This run uses the IHP SG13G2 PDK with a modified .lib file. The gates' delay, capacitance and power values were changed, so the results differ from those of the original IHP SG13G2. The other PDK files (.lef, .gds, wire RC) are unchanged.

## src/rtl/pattern_dump_tx.sv

```systemverilog
// pattern_dump_tx: snapshots the 8-step drum pattern on a start request and
// streams it to the UART TX byte port as an 11-byte frame:
// header, 8 ASCII-hex step codes (step 0 first), 8-bit checksum, terminator.
module pattern_dump_tx #(
    parameter logic [7:0] HEADER       = 8'hA5,
    parameter logic [7:0] TERM         = 8'h0A,
    parameter int         BUSY_TIMEOUT = 16
) (
    input  logic        clk,
    input  logic        rst,
    input  logic        start,
    input  logic [31:0] pattern,
    input  logic        txready,
    output logic [7:0]  txdata,
    output logic        txclk,
    output logic        busy,
    output logic        done
);

    typedef enum logic [2:0] {
        IDLE,
        LOAD,
        STROBE,
        WAIT_BUSY,
        WAIT_READY,
        DONE
    } state_t;

    localparam logic [7:0] TMO_LAST = 8'(BUSY_TIMEOUT - 1);
    localparam logic [3:0] IDX_CSUM = 4'd9;
    localparam logic [3:0] IDX_LAST = 4'd10;

    state_t      state, state_nx;
    logic [3:0]  idx, idx_nx;
    logic [31:0] snap, snap_nx;
    logic [7:0]  csum, csum_nx;
    logic [7:0]  cnt, cnt_nx;
    logic [7:0]  txdata_nx;
    logic        txclk_nx, busy_nx, done_nx;
    logic [3:0]  step;
    logic [3:0]  nib;
    logic [7:0]  cur_byte;

    // Map a 4-bit step code onto its upper-case ASCII hex character.
    function automatic logic [7:0] hex_ascii(input logic [3:0] n);
        if (n < 4'd10)
            return 8'h30 + {4'h0, n};
        else
            return 8'h37 + {4'h0, n};
    endfunction

    // Select the frame byte for the current index from the snapshot.
    always_comb begin
        step     = idx - 4'd1;
        nib      = snap[{step[2:0], 2'b00} +: 4];
        cur_byte = hex_ascii(nib);
        if (idx == 4'd0)
            cur_byte = HEADER;
        else if (idx == IDX_CSUM)
            cur_byte = csum;
        else if (idx == IDX_LAST)
            cur_byte = TERM;
    end

    // Next-state logic; outputs follow the present state one cycle later so
    // every port comes straight from a flop.
    always_comb begin
        state_nx  = state;
        idx_nx    = idx;
        snap_nx   = snap;
        csum_nx   = csum;
        cnt_nx    = cnt;
        txdata_nx = txdata;
        txclk_nx  = (state == STROBE);
        busy_nx   = (state == LOAD) || (state == STROBE) ||
                    (state == WAIT_BUSY) || (state == WAIT_READY);
        done_nx   = (state == DONE);
        unique case (state)
            IDLE: begin
                // done is still high in the first IDLE cycle; that start is dropped.
                if (start && !busy && !done) begin
                    snap_nx  = pattern;
                    idx_nx   = 4'd0;
                    csum_nx  = 8'h00;
                    state_nx = LOAD;
                end
            end
            LOAD: begin
                if (txready) begin
                    txdata_nx = cur_byte;
                    if (idx <= 4'd8)
                        csum_nx = csum + cur_byte;
                    state_nx = STROBE;
                end
            end
            STROBE: begin
                cnt_nx   = 8'h00;
                state_nx = WAIT_BUSY;
            end
            WAIT_BUSY: begin
                // A UART that never drops ready is assumed to have taken the byte.
                if (!txready || cnt == TMO_LAST)
                    state_nx = WAIT_READY;
                else
                    cnt_nx = cnt + 8'd1;
            end
            WAIT_READY: begin
                if (txready) begin
                    if (idx == IDX_LAST) begin
                        state_nx = DONE;
                    end else begin
                        idx_nx   = idx + 4'd1;
                        state_nx = LOAD;
                    end
                end
            end
            DONE: begin
                state_nx = IDLE;
            end
            default: begin
                state_nx = IDLE;
            end
        endcase
    end

    // State and output registers; reset aborts any frame in flight.
    always_ff @(posedge clk) begin
        if (!rst) begin
            state  <= IDLE;
            idx    <= 4'd0;
            snap   <= 32'h0;
            csum   <= 8'h00;
            cnt    <= 8'h00;
            txdata <= 8'h00;
            txclk  <= 1'b0;
            busy   <= 1'b0;
            done   <= 1'b0;
        end else begin
            state  <= state_nx;
            idx    <= idx_nx;
            snap   <= snap_nx;
            csum   <= csum_nx;
            cnt    <= cnt_nx;
            txdata <= txdata_nx;
            txclk  <= txclk_nx;
            busy   <= busy_nx;
            done   <= done_nx;
        end
    end

endmodule

```

## config.mk

```make
export PLATFORM = ihp-sg13g2
export DESIGN_NAME = pattern_dump_tx
export DESIGN_NICKNAME = d
export VERILOG_FILES = /design/src/rtl/pattern_dump_tx.sv
export SDC_FILE = /design/constraint.sdc
export NUM_CORES = 1
export LEC_CHECK = 0
export ABC_AREA = 1
export BUFFER_PORTS_ARGS = -buffer_cell sg13g2_buf_2
export CORE_MARGIN = 20
export CORE_UTILIZATION = 53
export CTS_CLUSTER_DIAMETER = 50
export DETAILED_ROUTE_END_ITERATION = 8
export LIB_FILES = /design/modified/sg13g2_stdcell_typ_1p20V_25C.lib
export PLACE_DENSITY = 0.77
export SKIP_LAST_GASP = 1
export SYNTH_ARGS = -nofsm -noshare
export SYNTH_HDL_FRONTEND = slang
export SYNTH_SLANG_ARGS = --single-unit
```

## constraint.sdc

```tcl
create_clock -name clk -period 2.55 [get_ports clk]
set_clock_uncertainty 0.15 [all_clocks]
set_input_delay 0.51 -clock clk [delete_from_list [all_inputs] [get_ports clk]]
set_output_delay 0.51 -clock clk [all_outputs]
set_load 0.05 [all_outputs]
```

## ihp-sg13g2_excerpts/config.mk

```make
# Some lines of ihp-sg13g2/config.mk
# The design's config.mk overrides what is set with ?=.
export DONT_USE_CELLS += \
sg13g2_lgcp_1 \
sg13g2_sighold \
sg13g2_slgcp_1 \
sg13g2_dfrbp_2
export IO_PLACER_V ?= Metal2
export IO_PLACER_H ?= Metal3
export CORE_MARGIN ?= 17.5
export PLACE_DENSITY ?= 0.65
export MIN_ROUTING_LAYER    ?= Metal2
export MAX_ROUTING_LAYER    ?= Metal5
```

## ihp-sg13g2_excerpts/tech.lef

```lef
# Some lines of ihp-sg13g2/lef/sg13g2_tech.lef
LAYER Metal1
  TYPE ROUTING ;
  DIRECTION HORIZONTAL ;
  PITCH 0.42 ;
  WIDTH 0.16 ;
END Metal1
LAYER Metal2
  TYPE ROUTING ;
  DIRECTION VERTICAL ;
  PITCH 0.48 ;
  WIDTH 0.20 ;
END Metal2
LAYER Metal3
  TYPE ROUTING ;
  DIRECTION HORIZONTAL ;
  PITCH 0.42 ;
  WIDTH 0.20 ;
END Metal3
LAYER Metal4
  TYPE ROUTING ;
  DIRECTION VERTICAL ;
  PITCH 0.48 ;
  WIDTH 0.20 ;
END Metal4
LAYER Metal5
  TYPE ROUTING ;
  DIRECTION HORIZONTAL ;
  PITCH 0.42 ;
  WIDTH 0.20 ;
END Metal5
# Some lines of ihp-sg13g2/lef/sg13g2_stdcell.lef
SITE CoreSite
  CLASS CORE ;
  SIZE 0.48 BY 3.78 ;
END CoreSite
```

## ihp-sg13g2_excerpts/setRC.tcl

```tcl
# Some lines of ihp-sg13g2/setRC.tcl
# kohm/um and pF/um, for estimates until the routed wires are extracted.
set_layer_rc -layer Metal2 -resistance 2.53519E-03 -capacitance 1.69121E-04
set_layer_rc -layer Metal3 -resistance 1.54329E-03 -capacitance 1.82832E-04
set_layer_rc -layer Metal4 -resistance 6.31424E-04 -capacitance 1.66454E-04
set_layer_rc -layer Metal5 -resistance 6.84051E-04 -capacitance 8.57431E-05
set_wire_rc -signal -resistance 2.07259E-03 -capacitance 1.73072E-04
set_wire_rc -clock -resistance 2.48603E-03 -capacitance 1.44812E-04
```

## ihp-sg13g2_excerpts/modified/cells.lib

```liberty
/* Modified .lib (not the original IHP SG13G2 values) */
/* Excerpt of the modified library that the flow read. Cells: for some kinds of gate, the type with
   the most instances after synthesis of run 1. Some cells of the worst setup path after layout of
   run 1 are included. Some of that path's arcs have their delay table, with only the index points
   near the path's slews and loads. Of an arc's conditions, only those that set its delay on the
   path are kept. The other tables are samples, cut to their first index points. Other cells,
   attributes and tables are omitted. */
/* /design/modified/sg13g2_stdcell_typ_1p20V_25C.lib (modified) */
library (sg13g2_stdcell_typ_1p20V_25C) {
  delay_model : table_lookup;
  capacitive_load_unit (1,pf);
  leakage_power_unit : "1pW";
  time_unit : "1ns";
  voltage_unit : "1V";
  nom_voltage : 1.2;
  power_lut_template (POWER_7x7ds1) {
    variable_1 : input_transition_time;
    variable_2 : total_output_net_capacitance;
  }
  lu_table_template (TIMING_DELAY_7x7ds1) {
    variable_1 : input_net_transition;
    variable_2 : total_output_net_capacitance;
  }
  power_lut_template (passive_POWER_7x1ds1) {
    variable_1 : input_transition_time;
  }
  cell (sg13g2_a21oi_1) {
    area : 9.072;
    cell_leakage_power : 290.772;
    pin (Y) {
      direction : "output";
      function : "!((A1*A2)+B1)";
      max_capacitance : 0.3;
      timing () {
        related_pin : "A2";
        timing_sense : negative_unate;
        timing_type : combinational;
        cell_fall (TIMING_DELAY_7x7ds1) {
          index_1 ("0.0966, 0.174");
          index_2 ("0.001, 0.0234, 0.039");
          values ( \
            "0.077602, 0.187874, 0.256933", \
            "0.0978578, 0.222478, 0.294316" \
          );
        }
      }
      internal_power () {
        related_pin : "B1";
        rise_power (POWER_7x7ds1) {
          index_1 ("0.0186, 0.0966");
          index_2 ("0.001, 0.0234");
          values ( \
            "0.00341741, 0.00409925", \
            "0.00332683, 0.00372002" \
          );
        }
      }
    }
    pin (A1) {
      direction : "input";
      capacitance : 0.00355643;
      rise_capacitance : 0.00352339;
      fall_capacitance : 0.00358947;
    }
    pin (A2) {
      direction : "input";
      capacitance : 0.0035984;
      rise_capacitance : 0.00365307;
      fall_capacitance : 0.00354373;
    }
    pin (B1) {
      direction : "input";
      capacitance : 0.00339638;
      rise_capacitance : 0.00347958;
      fall_capacitance : 0.00331319;
    }
  }
  cell (sg13g2_and2_1) {
    area : 9.072;
    cell_leakage_power : 283.477;
    pin (X) {
      direction : "output";
      function : "(A*B)";
      max_capacitance : 0.3;
      timing () {
        related_pin : "A";
        timing_sense : positive_unate;
        timing_type : combinational;
        cell_fall (TIMING_DELAY_7x7ds1) {
          index_1 ("0.0186, 0.0966");
          index_2 ("0.001, 0.0234, 0.039");
          values ( \
            "0.0524339, 0.104437, 0.136916", \
            "0.0836419, 0.136942, 0.169552" \
          );
        }
      }
    }
    pin (A) {
      direction : "input";
      capacitance : 0.0031782;
      rise_capacitance : 0.00318046;
      fall_capacitance : 0.00317593;
    }
    pin (B) {
      direction : "input";
      capacitance : 0.00317015;
      rise_capacitance : 0.00323687;
      fall_capacitance : 0.00310343;
    }
  }
  cell (sg13g2_buf_1) {
    area : 7.2576;
    cell_leakage_power : 152.237;
    pin (X) {
      direction : "output";
      function : "A";
      max_capacitance : 0.3;
      timing () {
        related_pin : "A";
        timing_sense : positive_unate;
        timing_type : combinational;
        cell_fall (TIMING_DELAY_7x7ds1) {
          index_1 ("0.0186, 0.0966, 0.174");
          index_2 ("0.001, 0.0234, 0.039");
          values ( \
            "0.0516443, 0.105733, 0.139919", \
            "0.0837717, 0.139293, 0.173543", \
            "0.103313, 0.160195, 0.194552" \
          );
        }
      }
    }
    pin (A) {
      direction : "input";
      capacitance : 0.00228602;
      rise_capacitance : 0.00231566;
      fall_capacitance : 0.00225639;
    }
  }
  cell (sg13g2_dfrbpq_1) {
    area : 48.9888;
    cell_leakage_power : 847.457;
    pin (Q) {
      direction : "output";
      function : "IQ";
      max_capacitance : 0.3;
    }
    pin (CLK) {
      direction : "input";
      capacitance : 0.00337901;
      rise_capacitance : 0.00362261;
      fall_capacitance : 0.00309481;
      internal_power () {
        rise_power (passive_POWER_7x1ds1) {
          index_1 ("0.0186, 0.0966, 0.174");
          values ( \
            "0.0129248, 0.0124728, 0.0125037" \
          );
        }
      }
    }
    pin (D) {
      direction : "input";
      capacitance : 0.00173194;
      rise_capacitance : 0.00171963;
      fall_capacitance : 0.00174426;
    }
    pin (RESET_B) {
      direction : "input";
      capacitance : 0.00620573;
      rise_capacitance : 0.00621784;
      fall_capacitance : 0.00619562;
    }
    ff (IQ,IQN) {
      clear : "RESET_B'";
      clocked_on : "CLK";
      next_state : "D";
    }
  }
  cell (sg13g2_dfrbpq_2) {
    area : 50.8032;
    pin (Q) {
      direction : "output";
      function : "IQ";
      max_capacitance : 0.6;
      timing () {
        related_pin : "CLK";
        timing_sense : non_unate;
        timing_type : rising_edge;
        cell_fall (TIMING_DELAY_7x7ds1) {
          index_1 ("0.0186, 0.0966, 0.174");
          index_2 ("0.001, 0.0468");
          values ( \
            "0.181808, 0.249794", \
            "0.222767, 0.290675", \
            "0.25036, 0.318263" \
          );
        }
      }
    }
    pin (CLK) {
      direction : "input";
      capacitance : 0.00339045;
      rise_capacitance : 0.00363447;
      fall_capacitance : 0.00310577;
    }
    pin (D) {
      direction : "input";
      capacitance : 0.0017364;
      rise_capacitance : 0.00172426;
      fall_capacitance : 0.00174855;
    }
    pin (RESET_B) {
      direction : "input";
      capacitance : 0.00625948;
      rise_capacitance : 0.00627212;
      fall_capacitance : 0.00624895;
    }
    ff (IQ,IQN) {
      clear : "RESET_B'";
      clocked_on : "CLK";
      next_state : "D";
    }
  }
  cell (sg13g2_inv_1) {
    area : 5.4432;
    cell_leakage_power : 109.626;
    pin (Y) {
      direction : "output";
      function : "!(A)";
      max_capacitance : 0.3;
      timing () {
        related_pin : "A";
        timing_sense : negative_unate;
        timing_type : combinational;
        cell_rise (TIMING_DELAY_7x7ds1) {
          index_1 ("0.0186, 0.0966, 0.174");
          index_2 ("0.001, 0.0234");
          values ( \
            "0.0183026, 0.0755582", \
            "0.0354517, 0.113367", \
            "0.0440188, 0.143317" \
          );
        }
      }
    }
    pin (A) {
      direction : "input";
      capacitance : 0.00398576;
      rise_capacitance : 0.00405769;
      fall_capacitance : 0.00391384;
    }
  }
  cell (sg13g2_nand2_1) {
    area : 7.2576;
    cell_leakage_power : 162.491;
    pin (Y) {
      direction : "output";
      function : "!(A*B)";
      max_capacitance : 0.3;
    }
    pin (A) {
      direction : "input";
      capacitance : 0.00357855;
      rise_capacitance : 0.00363027;
      fall_capacitance : 0.00352683;
    }
    pin (B) {
      direction : "input";
      capacitance : 0.00369287;
      rise_capacitance : 0.00383908;
      fall_capacitance : 0.00354665;
    }
  }
  cell (sg13g2_nand2_2) {
    area : 10.8864;
    pin (Y) {
      direction : "output";
      function : "!(A*B)";
      max_capacitance : 0.6;
      timing () {
        related_pin : "A";
        timing_sense : negative_unate;
        timing_type : combinational;
        cell_fall (TIMING_DELAY_7x7ds1) {
          index_1 ("0.0186, 0.0966");
          index_2 ("0.001, 0.0468");
          values ( \
            "0.0333108, 0.154184", \
            "0.058397, 0.203862" \
          );
        }
      }
    }
    pin (A) {
      direction : "input";
      capacitance : 0.00693361;
      rise_capacitance : 0.00704843;
      fall_capacitance : 0.0068188;
    }
    pin (B) {
      direction : "input";
      capacitance : 0.00708428;
      rise_capacitance : 0.00738086;
      fall_capacitance : 0.0067877;
    }
  }
  cell (sg13g2_nor2_1) {
    area : 7.2576;
    cell_leakage_power : 108.63;
    pin (Y) {
      direction : "output";
      function : "!(A+B)";
      max_capacitance : 0.3;
      timing () {
        related_pin : "A";
        timing_sense : negative_unate;
        timing_type : combinational;
        cell_rise (TIMING_DELAY_7x7ds1) {
          index_1 ("0.0186, 0.0966");
          index_2 ("0.001, 0.0234");
          values ( \
            "0.0515959, 0.212688", \
            "0.080701, 0.250969" \
          );
        }
      }
    }
    pin (A) {
      direction : "input";
      capacitance : 0.00383126;
      rise_capacitance : 0.00379535;
      fall_capacitance : 0.00386717;
    }
    pin (B) {
      direction : "input";
      capacitance : 0.00367802;
      rise_capacitance : 0.00377089;
      fall_capacitance : 0.00358513;
    }
  }
  cell (sg13g2_o21ai_1) {
    area : 9.072;
    cell_leakage_power : 183.628;
    pin (Y) {
      direction : "output";
      function : "!((A1+A2)*B1)";
      max_capacitance : 0.3;
      timing () {
        related_pin : "B1";
        timing_sense : negative_unate;
        timing_type : combinational;
        when : "(!A1 * A2)";
        cell_rise (TIMING_DELAY_7x7ds1) {
          index_1 ("0.0186, 0.0966");
          index_2 ("0.001, 0.0234");
          values ( \
            "0.0422002, 0.167219", \
            "0.0804871, 0.237082" \
          );
        }
      }
      internal_power () {
        related_pin : "B1";
        rise_power (POWER_7x7ds1) {
          index_1 ("0.0186, 0.0966");
          index_2 ("0.001, 0.0234");
          values ( \
            "0.00189875, 0.00247455", \
            "0.0017268, 0.00220992" \
          );
        }
      }
    }
    pin (A1) {
      direction : "input";
      capacitance : 0.00380985;
      rise_capacitance : 0.00391452;
      fall_capacitance : 0.00370518;
    }
    pin (A2) {
      direction : "input";
      capacitance : 0.00377488;
      rise_capacitance : 0.00398612;
      fall_capacitance : 0.00356364;
    }
    pin (B1) {
      direction : "input";
      capacitance : 0.00362688;
      rise_capacitance : 0.00372857;
      fall_capacitance : 0.00352519;
    }
  }
  cell (sg13g2_or2_1) {
    area : 9.072;
    cell_leakage_power : 130.98;
    pin (X) {
      direction : "output";
      function : "(A+B)";
      max_capacitance : 0.3;
      timing () {
        related_pin : "B";
        timing_sense : positive_unate;
        timing_type : combinational;
        cell_fall (TIMING_DELAY_7x7ds1) {
          index_1 ("0.0186, 0.0966, 0.174");
          index_2 ("0.001, 0.0234, 0.039");
          values ( \
            "0.0799952, 0.140239, 0.173585", \
            "0.109719, 0.170768, 0.204416", \
            "0.1308, 0.193258, 0.227123" \
          );
        }
      }
    }
    pin (A) {
      direction : "input";
      capacitance : 0.00283906;
      rise_capacitance : 0.00282819;
      fall_capacitance : 0.00284992;
    }
    pin (B) {
      direction : "input";
      capacitance : 0.00264169;
      rise_capacitance : 0.0027013;
      fall_capacitance : 0.00258206;
    }
  }
  cell (sg13g2_tiehi) {
    area : 7.2576;
    cell_leakage_power : 144.585;
    pin (L_HI) {
      direction : "output";
      function : "1";
    }
  }
  cell (sg13g2_xor2_1) {
    area : 14.5152;
    cell_leakage_power : 260.592;
    pin (X) {
      direction : "output";
      function : "(A^B)";
      max_capacitance : 0.3;
      timing () {
        related_pin : "A";
        timing_sense : non_unate;
        timing_type : combinational;
        cell_rise (TIMING_DELAY_7x7ds1) {
          index_1 ("0.0186, 0.0966, 0.174");
          index_2 ("0.001, 0.0234");
          values ( \
            "0.0657733, 0.213547", \
            "0.0978204, 0.250619", \
            "0.117432, 0.281826" \
          );
        }
      }
    }
    pin (A) {
      direction : "input";
      capacitance : 0.00798593;
      rise_capacitance : 0.00808097;
      fall_capacitance : 0.00789086;
    }
    pin (B) {
      direction : "input";
      capacitance : 0.0071385;
      rise_capacitance : 0.00725131;
      fall_capacitance : 0.00702569;
    }
  }
}
```

# results with the modified .lib
# Yosys cells after proc, flatten, opt, wreduce, memory -nomap -nowiden
# Cells that the tools add are included.
[op_classes] add_sub_neg=6 n_mul=0 div_mod_pow=0 magnitude_cmp=2 n_eq_ne=15 shift=1 muxes=20 n_bitwise=0 reduce_logical=20
[op_table] operator="8-bit 2-to-1 mux" n=7
[op_table] operator="8-bit case mux with 2 select lines" n=2
[op_table] operator="32-bit by 6-bit variable part select with 4-bit output" n=1
[op_table] operator="3-bit 2-to-1 mux" n=5
[op_table] operator="3-bit case mux with 5 select lines" n=1
[op_table] operator="6-bit by 4-bit adder with 7-bit output (first input constant)" n=2
[op_table] operator="4-bit 2-to-1 mux" n=3
[op_table] operator="4-bit AND reduction" n=3
[op_table] operator="2-bit inequality test (second input constant)" n=5
[op_table] operator="8-bit by 1-bit adder with 8-bit output (second input constant)" n=1
[op_table] operator="8-bit adder" n=1
[op_table] operator="4-bit equality test (second input constant)" n=2
[op_table] operator="8-bit by 4-bit equality test with 1-bit output (second input constant)" n=1
[op_table] operator="4-bit case mux with 2 select lines" n=1
[op_table] operator="7-bit 2-to-1 mux" n=1
[op_table] operator="3-bit by 2-bit equality test with 1-bit output (second input constant)" n=2
[op_table] operator="3-bit equality test (second input constant)" n=2
[op_table] operator="2-bit AND reduction" n=3
[op_table] operator="2-bit nonzero test" n=3
[op_table] operator="4-bit by 1-bit adder with 4-bit output (second input constant)" n=1
[op_table] operator="4-bit less-or-equal comparator (second input constant)" n=1
[op_table] operator="4-bit logical NOT" n=1
[op_table] operator="1-bit logical OR" n=4
[op_table] operator="4-bit less-than comparator (second input constant)" n=1
[op_table] operator="other kinds (6)" n=10
[word_totals] regBits=66 latch_bits=0 mem_bits_rw=0 rom_bits=0 inputBits=36 output_inout_bits=11 word_cells=73 memories=0

# Logic depth before layout (Yosys ltp)
# Gate-level depths: netlist of run 1.
[logic_depth] depth_word=11 ltp_mapped=27 ltp_nobuf=26

# Worst setup path before layout of run 1
# No wires, ideal clock.
[synth_path] path_kind="flip-flop to flip-flop" startpoint="register idx[0]" endpoint="register csum[7]" setup_time_ps=141 arrival_time_ps=2239 t_required_ps=2259 setup_slack_ps=20 path_stages_with_launch=25 n_path_buf=1 period_less_slack_ps=2530 path_cell_list="dfrbpq_1 -> buf_4 -> or2_1 -> nand2_1 -> nand2_2 -> nand3_1 -> nand2_2 -> nand2_2 -> nor2_2 -> nand3b_1 -> nand2_2 -> nand2_2 -> and2_1 -> nand2_2 -> nand2_2 -> nand2_2 -> nand2_2 -> nand2_2 -> nand2_2 -> nand2_2 -> nand3_1 -> nand2_1 -> nand2_1 -> nand3_1 -> a21oi_1"
[synth_via] elab_chain_len=11 word_cells_on_any_way=19 cone_classes="4 x add/sub; 2 x order compare; 3 x eq/ne; 1 x shift; 7 x mux; 2 x reduce/logical"
[synth_lines] element="start, declared" line="34" rtl="logic [3:0] idx, idx_nx;"
[synth_lines] element="start signal, assigned" line="140" rtl="idx <= idx_nx;"
[synth_lines] element="3-bit by 1-bit subtractor with 3-bit output" line="54" rtl="step = idx - 4'd1;"
[synth_lines] element="32-bit by 6-bit variable part select with 4-bit output" line="55" rtl="nib = snap[{step[2:0], 2'b00} +: 4];"
[synth_lines] element="6-bit by 4-bit adder with 7-bit output (tied with other cells)" line="49" rtl="return 8'h37 + {4'h0, n};"
[synth_lines] element="7-bit 2-to-1 mux" line="46" rtl="if (n < 4'd10)"
[synth_lines] element="8-bit 2-to-1 mux" line="61" rtl="else if (idx == IDX_LAST)"
[synth_lines] element="8-bit 2-to-1 mux" line="59" rtl="else if (idx == IDX_CSUM)"
[synth_lines] element="8-bit 2-to-1 mux" line="57" rtl="if (idx == 4'd0)"
[synth_lines] element="8-bit adder" line="92" rtl="csum_nx = csum + cur_byte;"
[synth_lines] element="8-bit 2-to-1 mux" line="91" rtl="if (idx <= 4'd8)"
[synth_lines] element="8-bit 2-to-1 mux" line="89" rtl="if (txready) begin"
[synth_lines] element="8-bit case mux with 2 select lines" line="78" rtl="unique case (state)"
[synth_lines] element="end signal, assigned" line="142" rtl="csum <= csum_nx;"
[synth_lines] element="end, declared" line="36" rtl="logic [7:0] csum, csum_nx;"
# Parallel ways exist; a longest one is shown, timed or not. The select of a mux whose other input is x is not followed.
# A chain may end at the register's enable or synchronous reset.

# Worst setup path in the final report of run 1
[layout_path] startpoint="register idx[1]" endpoint="register csum[5]"
# The elaborated chain is that of the path after synthesis.

# Cells and area after synthesis of run 1, for the excerpt's cell types
[synth_cell_usage] cell="inv_1" n=72 total_area_um2=391.9
[synth_cell_usage] cell="dfrbpq_1" n=66 total_area_um2=3233.3
[synth_cell_usage] cell="a21oi_1" n=66 total_area_um2=598.8
[synth_cell_usage] cell="o21ai_1" n=49 total_area_um2=444.5
[synth_cell_usage] cell="nand2_1" n=44 total_area_um2=319.3
[synth_cell_usage] cell="nor2_1" n=24 total_area_um2=174.2
[synth_cell_usage] cell="nand2_2" n=23 total_area_um2=250.4
[synth_cell_usage] cell="buf_1" n=15 total_area_um2=108.9
[synth_cell_usage] cell="and2_1" n=10 total_area_um2=90.7
[synth_cell_usage] cell="xor2_1" n=2 total_area_um2=29.0
[synth_cell_usage] cell="or2_1" n=1 total_area_um2=9.1
[synth_cell_usage] cell="tiehi" n=1 total_area_um2=7.3
[synth_cell_usage] cell="types not in the excerpt (16)" n=87 total_area_um2=876.0
[synth_cell_usage] cell="total" n=460 total_area_um2=6533.3

# Cell delays on the worst setup path of the routed design of run 1
# Loads are pin plus wire capacitance. Wire resistance can move a delay away from a plain table lookup.
[layout_launch] path_kind="flip-flop to flip-flop" launch_clock_arrival_ns=0.3260
[layout_path_arcs] cell="dfrbpq_2" pins="CLK to Q" edges="rise to fall" input_wire_delay_ns=0.0000 input_slew_ns=0.0334 fanout=6 load_cap_pF=0.0437 cell_delay_ns=0.2527
[layout_path_arcs] cell="or2_1" pins="B to X" edges="fall to fall" input_wire_delay_ns=0.0001 input_slew_ns=0.0866 fanout=2 load_cap_pF=0.0112 cell_delay_ns=0.1338
[layout_path_arcs] cell="nand2_1" pins="A to Y" edges="fall to rise" input_wire_delay_ns=0.0001 input_slew_ns=0.0480 fanout=2 load_cap_pF=0.0152 cell_delay_ns=0.0917
[layout_path_arcs] cell="and2_1" pins="A to X" edges="rise to rise" input_wire_delay_ns=0.0002 input_slew_ns=0.1006 fanout=4 load_cap_pF=0.0186 cell_delay_ns=0.1435
[layout_path_arcs] cell="nand3_1" pins="C to Y" edges="rise to fall" input_wire_delay_ns=0.0002 input_slew_ns=0.0806 fanout=1 load_cap_pF=0.0087 cell_delay_ns=0.1505
[layout_path_arcs] cell="and2_2" pins="B to X" edges="fall to fall" input_wire_delay_ns=0.0001 input_slew_ns=0.1228 fanout=2 load_cap_pF=0.0193 cell_delay_ns=0.1395
[layout_path_arcs] cell="buf_8" pins="A to X" edges="fall to fall" input_wire_delay_ns=0.0002 input_slew_ns=0.0426 fanout=3 load_cap_pF=0.0174 cell_delay_ns=0.0786
[layout_path_arcs] cell="buf_8" pins="A to X" edges="fall to fall" input_wire_delay_ns=0.0002 input_slew_ns=0.0223 fanout=1 load_cap_pF=0.0079 cell_delay_ns=0.0659
[layout_path_arcs] cell="nand2_2" pins="B to Y" edges="fall to rise" input_wire_delay_ns=0.0000 input_slew_ns=0.0184 fanout=1 load_cap_pF=0.0082 cell_delay_ns=0.0418
[layout_path_arcs] cell="nand2_2" pins="A to Y" edges="rise to fall" input_wire_delay_ns=0.0000 input_slew_ns=0.0429 fanout=2 load_cap_pF=0.0126 cell_delay_ns=0.0737
[layout_path_arcs] cell="nand2_2" pins="A to Y" edges="fall to rise" input_wire_delay_ns=0.0002 input_slew_ns=0.0775 fanout=1 load_cap_pF=0.0087 cell_delay_ns=0.0584
[layout_path_arcs] cell="nand2_2" pins="A to Y" edges="rise to fall" input_wire_delay_ns=0.0001 input_slew_ns=0.0456 fanout=2 load_cap_pF=0.0117 cell_delay_ns=0.0722
[layout_path_arcs] cell="[4 not listed]"
[layout_path_arcs] cell="nand2_2" pins="A to Y" edges="fall to rise" input_wire_delay_ns=0.0001 input_slew_ns=0.0555 fanout=1 load_cap_pF=0.0077 cell_delay_ns=0.0487
[layout_path_arcs] cell="nand2_2" pins="A to Y" edges="rise to fall" input_wire_delay_ns=0.0000 input_slew_ns=0.0403 fanout=2 load_cap_pF=0.0103 cell_delay_ns=0.0662
[layout_path_arcs] cell="nand2_2" pins="A to Y" edges="fall to rise" input_wire_delay_ns=0.0001 input_slew_ns=0.0536 fanout=2 load_cap_pF=0.0124 cell_delay_ns=0.0574
[layout_path_arcs] cell="nand2_2" pins="A to Y" edges="rise to fall" input_wire_delay_ns=0.0002 input_slew_ns=0.0511 fanout=2 load_cap_pF=0.0128 cell_delay_ns=0.0773
[layout_path_arcs] cell="nand2_2" pins="A to Y" edges="fall to rise" input_wire_delay_ns=0.0002 input_slew_ns=0.0755 fanout=2 load_cap_pF=0.0135 cell_delay_ns=0.0681
[layout_path_arcs] cell="nand2_2" pins="A to Y" edges="rise to fall" input_wire_delay_ns=0.0002 input_slew_ns=0.0591 fanout=2 load_cap_pF=0.0126 cell_delay_ns=0.0802
[layout_path_arcs] cell="buf_2" pins="A to X" edges="fall to fall" input_wire_delay_ns=0.0002 input_slew_ns=0.0781 fanout=2 load_cap_pF=0.0138 cell_delay_ns=0.1039
[layout_path_arcs] cell="buf_8" pins="A to X" edges="fall to fall" input_wire_delay_ns=0.0002 input_slew_ns=0.0340 fanout=2 load_cap_pF=0.0135 cell_delay_ns=0.0733
[layout_path_arcs] cell="buf_1" pins="A to X" edges="fall to fall" input_wire_delay_ns=0.0001 input_slew_ns=0.0207 fanout=1 load_cap_pF=0.0052 cell_delay_ns=0.0627
[layout_path_arcs] cell="and2_1" pins="A to X" edges="fall to fall" input_wire_delay_ns=0.0001 input_slew_ns=0.0252 fanout=1 load_cap_pF=0.0072 cell_delay_ns=0.0693
[layout_path_arcs] cell="o21ai_1" pins="B1 to Y" edges="fall to rise" input_wire_delay_ns=0.0001 input_slew_ns=0.0329 fanout=1 load_cap_pF=0.0049 cell_delay_ns=0.0722
[layout_path_arcs] cell="a21oi_1" pins="A2 to Y" edges="rise to fall" input_wire_delay_ns=0.0000 input_slew_ns=0.1605 fanout=1 load_cap_pF=0.0024 cell_delay_ns=0.1021
[layout_capture] arrival_time_ns=2.8167 t_required_ns=2.5936 setup_slack_ns=-0.2231

# results with the modified .lib
==> results of run 1 <==
worst max-delay path by stage:
stage | startpoint | end | slack [ns] | cells past startpoint
after floorplan | idx[0] | csum[7] | 0.02 | 24
after global placement | idx[1] | csum[7] | -0.0004 | 26
after detailed placement | idx[1] | csum[7] | -0.18 | 26
after CTS | idx[1] | csum[7] | -0.08 | 25
after global routing | idx[1] | csum[5] | -0.41 | 28
final | idx[1] | csum[5] | -0.22 | 27
final cells by class:
type                            instances  area share
Inverter                               74      0.0470
Tie cell                               66      0.0544
Clock buffer                           31      0.0676
Sequential cell                        66       0.368
Multi-Input combinational cell        302       0.313
Timing Repair Buffer                  158       0.150
cells in the final DEF, fill, tap and decap left out, types with 2 or more instances in the layout:
cell type  count
a21oi_1       65
a21oi_2        3
a22oi_1        9
and2_1        10
and3_1         2
buf_1        102
buf_2         51
buf_4         15
buf_8         21
dfrbpq_1      64
dfrbpq_2       2
inv_1         70
inv_2          3
nand2_1       44
nand2_2       23
nand2b_1       2
nand3_1       35
nand3b_1       3
nor2_1        22
nor2_2         8
nor2b_1        5
nor3_1        14
nor4_1         2
o21ai_1       49
tiehi         66
xor2_1         2
metal layers:
metal,global-route usage,vias to the layer above
Metal1,-,1958
Metal4,0.00247,0
Metal2,0.215,1596
Metal5,0,-
Metal3,0.131,118
worst reg2reg max path: cells and delay by family (launching register included):
family,cells,stage delay (ns)
buffers and inverters,6,0.42
DFF,1,0.25
and+or+nand+nor,17,1.43
AOI/OAI and AO/OA,4,0.37
synth_stat cells:
library cell | count | share of area
nand3b_1 | 3 | 0.0058
and2_1 | 10 | 0.014
xor2_1 | 2 | 0.0044
tiehi | 1 | 0.0011
nand2_1 | 44 | 0.049
nor2_2 | 6 | 0.010
buf_1 | 15 | 0.017
nor2_1 | 24 | 0.027
a21oi_1 | 66 | 0.092
inv_2 | 2 | 0.0022
and3_1 | 2 | 0.0039
buf_4 | 1 | 0.0022
o21ai_1 | 49 | 0.068
xnor2_1 | 1 | 0.0022
a22oi_1 | 9 | 0.015
or2_1 | 1 | 0.0014
nand2b_1 | 2 | 0.0028
nor4_1 | 2 | 0.0033
a21oi_2 | 2 | 0.0044
nor3_1 | 14 | 0.019
buf_8 | 1 | 0.0036
nor2b_1 | 5 | 0.0069
nand2_2 | 23 | 0.038
a21o_1 | 1 | 0.0019
inv_1 | 72 | 0.060
nand3_1 | 35 | 0.049
dfrbpq_1 | 66 | 0.49
and2_2 | 1 | 0.0017
through the flow:
step                      std cells  instance area [um^2]
after global routing            697                  8800
after floorplan                 525                  7010
after global placement          625                  7800
final                           697                  8800
after detailed placement        625                  7800
after CTS                       692                  8740
report_power, final:
group          total (mW)  internal (mW)  switching (mW)
Combinational        1.49          0.681           0.811
Sequential           2.18           2.05           0.129
Clock                1.33          0.996           0.335
sequential cells by signal (all words and copies together) (netlist names):
signal	cells
snap	32
cnt	8
csum	8
txdata	8
idx	4
state	3
busy	1
done	1
txclk	1
cells by family after synthesis:
group	Yosys count	synth area share
and+or+nand+nor	172	0.232
AOI/OAI and AO/OA	127	0.181
buffers and inverters	91	0.0847
DFF	66	0.495
xor gates and xnor gates	3	0.00667
other	1	0.00111
timing repair:
item | in CTS | in global routing
setup buffers | 37 | 5
hold endpoints to repair | 0 | 0
pin swaps | 5 | 8
gates resized for setup | 12 | 5
setup endpoints to repair | 3 | 6
==> flow_summary.json, run 1 <==
{
  "clock_latency_ns": 0.33,
  "cts_max_level": 4,
  "maxCapViolCount": 0,
  "pwr_density_cell_mw_per_mm2": 568,
  "finalSetupViolations": 5,
  "ant_nets": 0,
  "cp_max_fo": 6,
  "initial_utilization": 0.559,
  "cp_slowest_cell": "dfrbpq_2",
  "core_mm2": 0.0117,
  "max_freq_mhz": 361,
  "cp.required_ns": 2.59,
  "drt_wl_total_um": 13300,
  "cp-end-kind": "flop",
  "worstHoldStart": "snap[11]",
  "postSynthCellCount": 460,
  "numCtsBuffers": 17,
  "ys_ff_latch": 66,
  "timing.rr.start": "idx[1]",
  "dr_wl_metal4_um": 698,
  "peakVddDrop_v": 0.00794,
  "first_pass_iters": 4,
  "drc": 0,
  "dp_slack_ns": -0.182,
  "hold_ws_ns": 0.175,
  "ctsHoldBuffers": 0,
  "syn_avg_cell_area_um2": 14.2,
  "critPathBufInv": 6,
  "hold_depth": 2,
  "drive_gt1_frac": 0.184,
  "p_leak_nw": 480,
  "routed_wire_length_per_instance_um": 19.1,
  "nets": 721,
  "globalplace.congestion": 0.521,
  "tns_ns": -0.924,
  "antenna_cells": 0,
  "grt_pass1_wl_um": 21700,
  "antenna_found_initial": 0,
  "placementRows": 28,
  "finalCritPeriodShare": 1.09,
  "taps": 0,
  "regToRegEndpoint": "csum[5]",
  "metal3WireLength_um": 5550,
  "cts_tree": "done",
  "rsz0062_at_grt": "yes",
  "r2r_slack_ns": -0.22,
  "vias": 3672,
  "crit_type": "flop to flop",
  "portBuffers": 46,
  "clk_pin_slew_ns": 0.03,
  "finalCriticalPeriod_ns": 2.77,
  "grtUsageTotal": 0.0845,
  "yosys_warnings": 1,
  "wl_metal2_um": 7040,
  "ff2ff_path_depth": 27,
  "worst_pin_slew_ns": 0.450,
  "fin_util": 0.753,
  "hold_viol": 0,
  "violations": "fanout limit, setup timing",
  "outcome": "finished with violations",
  "relSlewSlack": 0.821,
  "seqCellArea_mm2": 0.00324,
  "crit_path_max_incr_delay_ns": 0.25,
  "dieArea_mm2": 0.0228,
  "netlist_area_mm2": 0.00653,
  "slew_violations": 0,
  "grt_pass1_vias": 3646,
  "ys_types": 28,
  "drtIter0Drc": 211,
  "grt_overflow": 0,
  "seq_area_frac_synth": 0.495,
  "design_power_total_mw": 5.00,
  "cp.arrival_ns": 2.82,
  "grt_max_degree": 17,
  "highest_layer": "Metal4",
  "cpLargestDelayFamily": "simple AND/OR/NAND/NOR gates",
  "cp-start-kind": "flop",
  "via_per_inst": 5.27,
  "max-clock-path-buffers": 2,
  "area_delta_synth_final_pct": 34.7,
  "die_h_um": 151,
  "hp-class": "flop to flop",
  "crit_top_cell": "nand2_2",
  "holdPathEnd": "snap[11]",
  "cts_sinks": 66,
  "multiInputGateArea_mm2": 0.00275,
  "cts_root_buf": "buf_4",
  "fanout_violations": 1,
  "place_hpwl_um": 9900,
  "nFillCells": 562,
  "die_w_um": 151,
  "postLayoutSetupSlackWorst_ns": -0.223,
  "ios": 47
}
Power figures use the tool's default switching activity.
==> run 2, diff against run 1 <==
--- a/config.mk
+++ b/config.mk
@@ -7,8 +7,9 @@
 export LEC_CHECK = 0
 export ABC_AREA = 1
 export BUFFER_PORTS_ARGS = -buffer_cell sg13g2_buf_2
-export CORE_MARGIN = 20
-export CORE_UTILIZATION = 53
+export CORE_MARGIN = 24
+export CORE_UTILIZATION = 55
+export CTS_BUF_LIST = sg13g2_buf_2
 export CTS_CLUSTER_DIAMETER = 50
 export DETAILED_ROUTE_END_ITERATION = 8
 export LIB_FILES = /design/modified/sg13g2_stdcell_typ_1p20V_25C.lib
==> constraint.sdc (replaced) <==
create_clock -name clk -period 3.6 [get_ports clk]
set_clock_uncertainty 0.15 [all_clocks]
set_input_delay 0.72 -clock clk [delete_from_list [all_inputs] [get_ports clk]]
set_output_delay 0.72 -clock clk [all_outputs]
set_load 0.05 [all_outputs]
# results with the modified .lib
==> run 2 against run 1 <==
  * The flow finishes with violations (fanout limit)
  * Sequential power down 30%
  * Total power fell by 47%
  * Combinational power fell by 47%
  * Cell area decreased by 13%
  * Fmax fell by 11%
  * Final cell count down 13%
  * Critical path type unchanged
  * Highest routed layer is now Metal5
==> flow_summary.json, run 2 (synthesis gave the netlist of run 1 again) <==
{
  "outcome": "finished with violations",
  "violations": "fanout limit",
  "grt_max_degree": 17,
  "finalCriticalPeriod_ns": 3.11,
  "rsz0062_at_grt": "no",
  "cp.arrival_ns": 3.14,
  "largest_register_ffs": 32,
  "place_hpwl_um": 9610,
  "numCtsBuffers": 17,
  "via_per_inst": 5.42,
  "core_mm2": 0.0115,
  "maxCapViolCount": 0,
  "cp-start-kind": "flop",
  "grt_pass1_vias": 3271,
  "cts_setup_buffers": 0,
  "die_h_um": 157,
  "pwr_density_cell_mw_per_mm2": 348,
  "fin_util": 0.665,
  "relSlewSlack": 0.811,
  "cp.required_ns": 3.63,
  "hold_viol": 0,
  "finalCritPeriodShare": 0.863,
  "fin_area_mm2": 0.00767,
  "antenna_found_initial": 0,
  "nets": 632,
  "layout_commonest_cell": "inv_1",
  "design_power_total_mw": 2.67,
  "portBuffers": 46,
  "vias": 3294,
  "cts_root_buf": "buf_2",
  "max_freq_mhz": 322,
  "cts_tree": "done",
  "drt_wl_total_um": 11900,
  "hp-class": "flop to flop",
  "dp_slack_ns": 0.590,
  "clock_latency_ns": 0.32,
  "slew_violations": 0,
  "initial_utilization": 0.567,
  "dieArea_mm2": 0.0246,
  "max-clock-path-buffers": 2,
  "ios": 47,
  "clk_pin_slew_ns": 0.06,
  "hold_ws_ns": 0.177,
  "most-common-layout-cells": "inv_1 (86), a21oi_1 (66), dfrbpq_1 (66), tiehi (66), buf_2 (63)",
  "routed_wire_length_per_instance_um": 19.6,
  "first_pass_iters": 4,
  "peakVddDrop_v": 0.00486,
  "drive_gt1_frac": 0.160,
  "ctsHoldBuffers": 0,
  "ant_nets": 0,
  "die_w_um": 157,
  "area_delta_synth_final_pct": 17.4,
  "postLayoutSetupSlackWorst_ns": 0.491,
  "grt_overflow": 0,
  "cp_max_fo": 7,
  "worst_pin_slew_ns": 0.473,
  "fanout_violations": 1,
  "globalplace.congestion": 0.502,
  "ctsResizeCount": 0,
  "grt_pass1_wl_um": 19400,
  "drc": 0,
  "antenna_cells": 0,
  "cts_max_level": 4,
  "regMostFlops": "snap",
  "crit_type": "flop to flop",
  "placementRows": 28,
  "finalSetupViolations": 0,
  "taps": 0,
  "drtIter0Drc": 190,
  "cts_sinks": 66,
  "dp.cells": 577,
  "fin_cells": 608,
  "cp-end-kind": "flop",
  "p_leak_nw": 606,
  "grtUsageTotal": 0.0690,
  "tns_ns": 0,
  "placed_area_mm2": 0.00744
}
==> run 2: layout make-up <==
type                    instances  area, um^2
clock inverters                14        76.2
tie cells                      66         479
clock buffers                  17         154
multi-input cells             302        2740
inverters                      74         406
flip-flops and latches         66        3230
repair buffers                 69         584
fillers                       607        3860
==> run 2: worst paths after layout <==
path / from / to / slack, ns / depth (start not counted)
max: idx[0] / csum[7] / 0.49 / 26
min: snap[11] / snap[11] / 0.18 / 2
max reg2reg: idx[0] / csum[7] / 0.49 / 26
min reg2reg: snap[11] / snap[11] / 0.18 / 2
==> run 2: critical path, cell delays in order, from the launching register on <==
cell and delay (ns):
dfrbpq_1 0.31, buf_1 0.21, inv_1 0.14, nor2_2 0.21, a22oi_1 0.16, nand3_1 0.08
and2_2 0.14, nand2_2 0.08, nor2_2 0.09, nand2_1 0.08, nand2_1 0.07, nand2_2 0.11
nor2_2 0.12, a21oi_2 0.06, inv_2 0.04, nand2_2 0.08, nand2_2 0.06, nand2_2 0.07
nand2_2 0.06, nand2_2 0.09, nand2_2 0.07, nand2_2 0.10, nand3_1 0.09, nand2_1 0.09
nand2_1 0.06, nand3_1 0.09, a21oi_1 0.09
==> run 2: power breakdown <==
group	switching, mW	internal (mW)	total, mW
logic	0.512	0.281	0.793
registers	0.0835	1.44	1.52
clock network	0.199	0.152	0.351
total	0.794	1.87	2.67
==> run 2: metal layers <==
| metal | GRT usage | vias to the layer above | routed length, um |
|---|---|---|---|
| Metal1 | - | 1775 | - |
| Metal2 | 0.175 | 1431 | 6280 |
| Metal3 | 0.107 | 86 | 5150 |
| Metal4 | 0.00169 | 2 | 465 |
| Metal5 | 0 | - | 4 |
==> run 3, diff against run 2 <==
--- a/config.mk
+++ b/config.mk
@@ -7,6 +7,7 @@
 export LEC_CHECK = 0
 export ABC_AREA = 1
 export BUFFER_PORTS_ARGS = -buffer_cell sg13g2_buf_2
+export CORE_ASPECT_RATIO = 0.75
 export CORE_MARGIN = 24
 export CORE_UTILIZATION = 55
 export CTS_BUF_LIST = sg13g2_buf_2
# results with the modified .lib
==> run 3 against run 2 <==
  * Worst setup slack got worse by 0.0054 ns
  * Cell area barely moved
  * The run still ends with fanout limit unresolved
  * Largest power group unchanged
  * Global-route usage rose by 0.069 points
  * Clock power rose by 4%
  * Critical path depth did not move
  * Sequential cell count did not move
  * Sequential power barely moved
==> flow_summary.json, run 3 (synthesis gave the netlist of run 1 again) <==
{
  "portBuffers": 46,
  "power_switching_mw": 0.810,
  "hold_viol": 0,
  "regToRegEndpoint": "csum[7]",
  "drive_gt1_frac": 0.160,
  "p_leak_nw": 588,
  "initial_utilization": 0.573,
  "grt_overflow": 0,
  "ctsHoldBuffers": 0,
  "via_per_inst": 5.44,
  "crit_start": "idx[1]",
  "antenna_cells": 0,
  "cp.arrival_ns": 3.16,
  "cts_root_buf": "buf_2",
  "cp.required_ns": 3.64,
  "ios": 47,
  "antenna_found_initial": 0,
  "cp_max_fo": 8,
  "cts_setup_buffers": 0,
  "place_hpwl_um": 9600,
  "p_int_mw": 1.87,
  "crit_end": "csum[7]",
  "dieArea_mm2": 0.0248,
  "rsz0062_at_grt": "no",
  "drtIter0Drc": 199,
  "drt_wl_total_um": 12300,
  "nets": 631,
  "grt_pass1_wl_um": 19800,
  "dr_wl_metal4_um": 336,
  "ff2ff_path_depth": 26,
  "outcome": "finished with violations",
  "grtUsageTotal": 0.0697,
  "routed_wire_length_per_instance_um": 20.3,
  "taps": 0,
  "vias": 3302,
  "most-common-layout-cells": "inv_1 (86), a21oi_1 (66), dfrbpq_1 (66), tiehi (66), buf_2 (63)",
  "ant_nets": 0,
  "finalCritPeriodShare": 0.865,
  "hold_ws_ns": 0.183,
  "drc": 0,
  "regMostFlops": "snap",
  "tns_ns": 0,
  "fanout_violations": 1,
  "worst_pin_slew_ns": 0.489,
  "layout_commonest_cell": "inv_1",
  "largest_register_ffs": 32,
  "maxCapViolCount": 0,
  "pwr_density_cell_mw_per_mm2": 350,
  "wl_metal2_um": 6250,
  "finalSetupViolations": 0,
  "cts_max_level": 4,
  "grt_pass1_vias": 3334,
  "hp-class": "flop to flop",
  "cts_tree": "done",
  "p_comb_frac": 0.295,
  "ctsResizeCount": 0,
  "cts_sinks": 66,
  "area_delta_synth_final_pct": 17.3,
  "crit_type": "flop to flop",
  "switching_share": 0.302,
  "pwr-share-clk": 0.136,
  "placementRows": 24,
  "cp-end-kind": "flop",
  "relSlewSlack": 0.805,
  "slew_violations": 0,
  "seqPwrFrac": 0.569,
  "peakVddDrop_v": 0.00480,
  "max_freq_mhz": 321,
  "core_mm2": 0.0114,
  "grt_max_degree": 17,
  "max-clock-path-buffers": 2,
  "die_w_um": 174,
  "r2r_slack_ns": 0.49,
  "timing.rr.start": "idx[1]",
  "violations": "fanout limit",
  "nFillCells": 603,
  "clock_latency_ns": 0.34,
  "cp-start-kind": "flop",
  "metal3WireLength_um": 5720,
  "numCtsBuffers": 17,
  "clk_pin_slew_ns": 0.07,
  "globalplace.congestion": 0.501,
  "first_pass_iters": 4,
  "design_power_total_mw": 2.68,
  "die_h_um": 142,
  "finalCriticalPeriod_ns": 3.11
}
[run 3: worst min path at each step]
stage | cells after the start | slack (ns) | to | start
finish | 2 | 0.18 | snap[5] | snap[5]
global route | 2 | 0.20 | snap[10] | snap[10]
CTS | 2 | 0.19 | snap[11] | snap[11]
detailed placement | 2 | 0.17 | snap[11] | snap[11]
global placement | 2 | 0.16 | snap[5] | snap[5]
floorplan | 2 | 0.15 | snap[11] | snap[11]
[run 3: area by class of cell]
type | instances | area, um^2 | area share
multi-input combinational | 302 | 2740 | 0.357
tie | 66 | 479 | 0.0625
clock buffer | 17 | 154 | 0.0201
timing repair buffer | 68 | 577 | 0.0753
sequential | 66 | 3230 | 0.422
clock inverter | 14 | 76.2 | 0.00994
inverter | 74 | 406 | 0.0530
[run 3: power by group through the flow]
| stage | Sequential (mW) | Clock (mW) | Combinational, mW |
|---|---|---|---|
| 2_1_floorplan | 1.56 | 0 | 0.575 |
| 3_3_place_gp | 1.55 | 0 | 0.764 |
| 3_5_place_dp | 1.55 | 0 | 0.784 |
| 4_1_cts | 1.53 | 0.369 | 0.790 |
| 5_1_grt | 1.54 | 0.405 | 0.874 |
| 6_report | 1.52 | 0.364 | 0.792 |
[run 3: routing by layer]
metal / global-route usage / part of all wire / vias to the layer above
Metal2: 0.170 / 0.51 / 1465
Metal5: 0 / 0 / -
Metal3: 0.115 / 0.46 / 65
Metal1: - / - / 1772
Metal4: 0 / 0.027 / 0
[run 3: critical path, stage by stage, from the launching register on]
cell and delay, ns:
dfrbpq_1 0.27, buf_1 0.23, inv_2 0.09, nor2_2 0.22, nand2_1 0.11, and2_1 0.09, nand3_1 0.07, nand2_2 0.11
nand2_2 0.07, nand3_1 0.13, nand2_1 0.10, nand2_2 0.09, a21oi_2 0.11, a21oi_2 0.11, inv_2 0.04, nand2_2 0.08
nand2_2 0.06, nand2_2 0.08, nand2_2 0.06, nand2_2 0.09, nand2_2 0.07, nand2_2 0.10, nand3_1 0.10, nand2_1 0.08
nand2_1 0.06, nand3_1 0.10, a21oi_1 0.09
[run 3: per-stage QoR]
step,std cells,setup slack [ns],cell area (um^2),utilization
finish,607,0.486,7670,0.672
global route,607,0.243,7670,0.672
CTS,607,0.537,7670,0.672
detailed placement,576,0.570,7440,0.652
global placement,576,0.715,7440,0.652
floorplan,525,1.07,7010,-
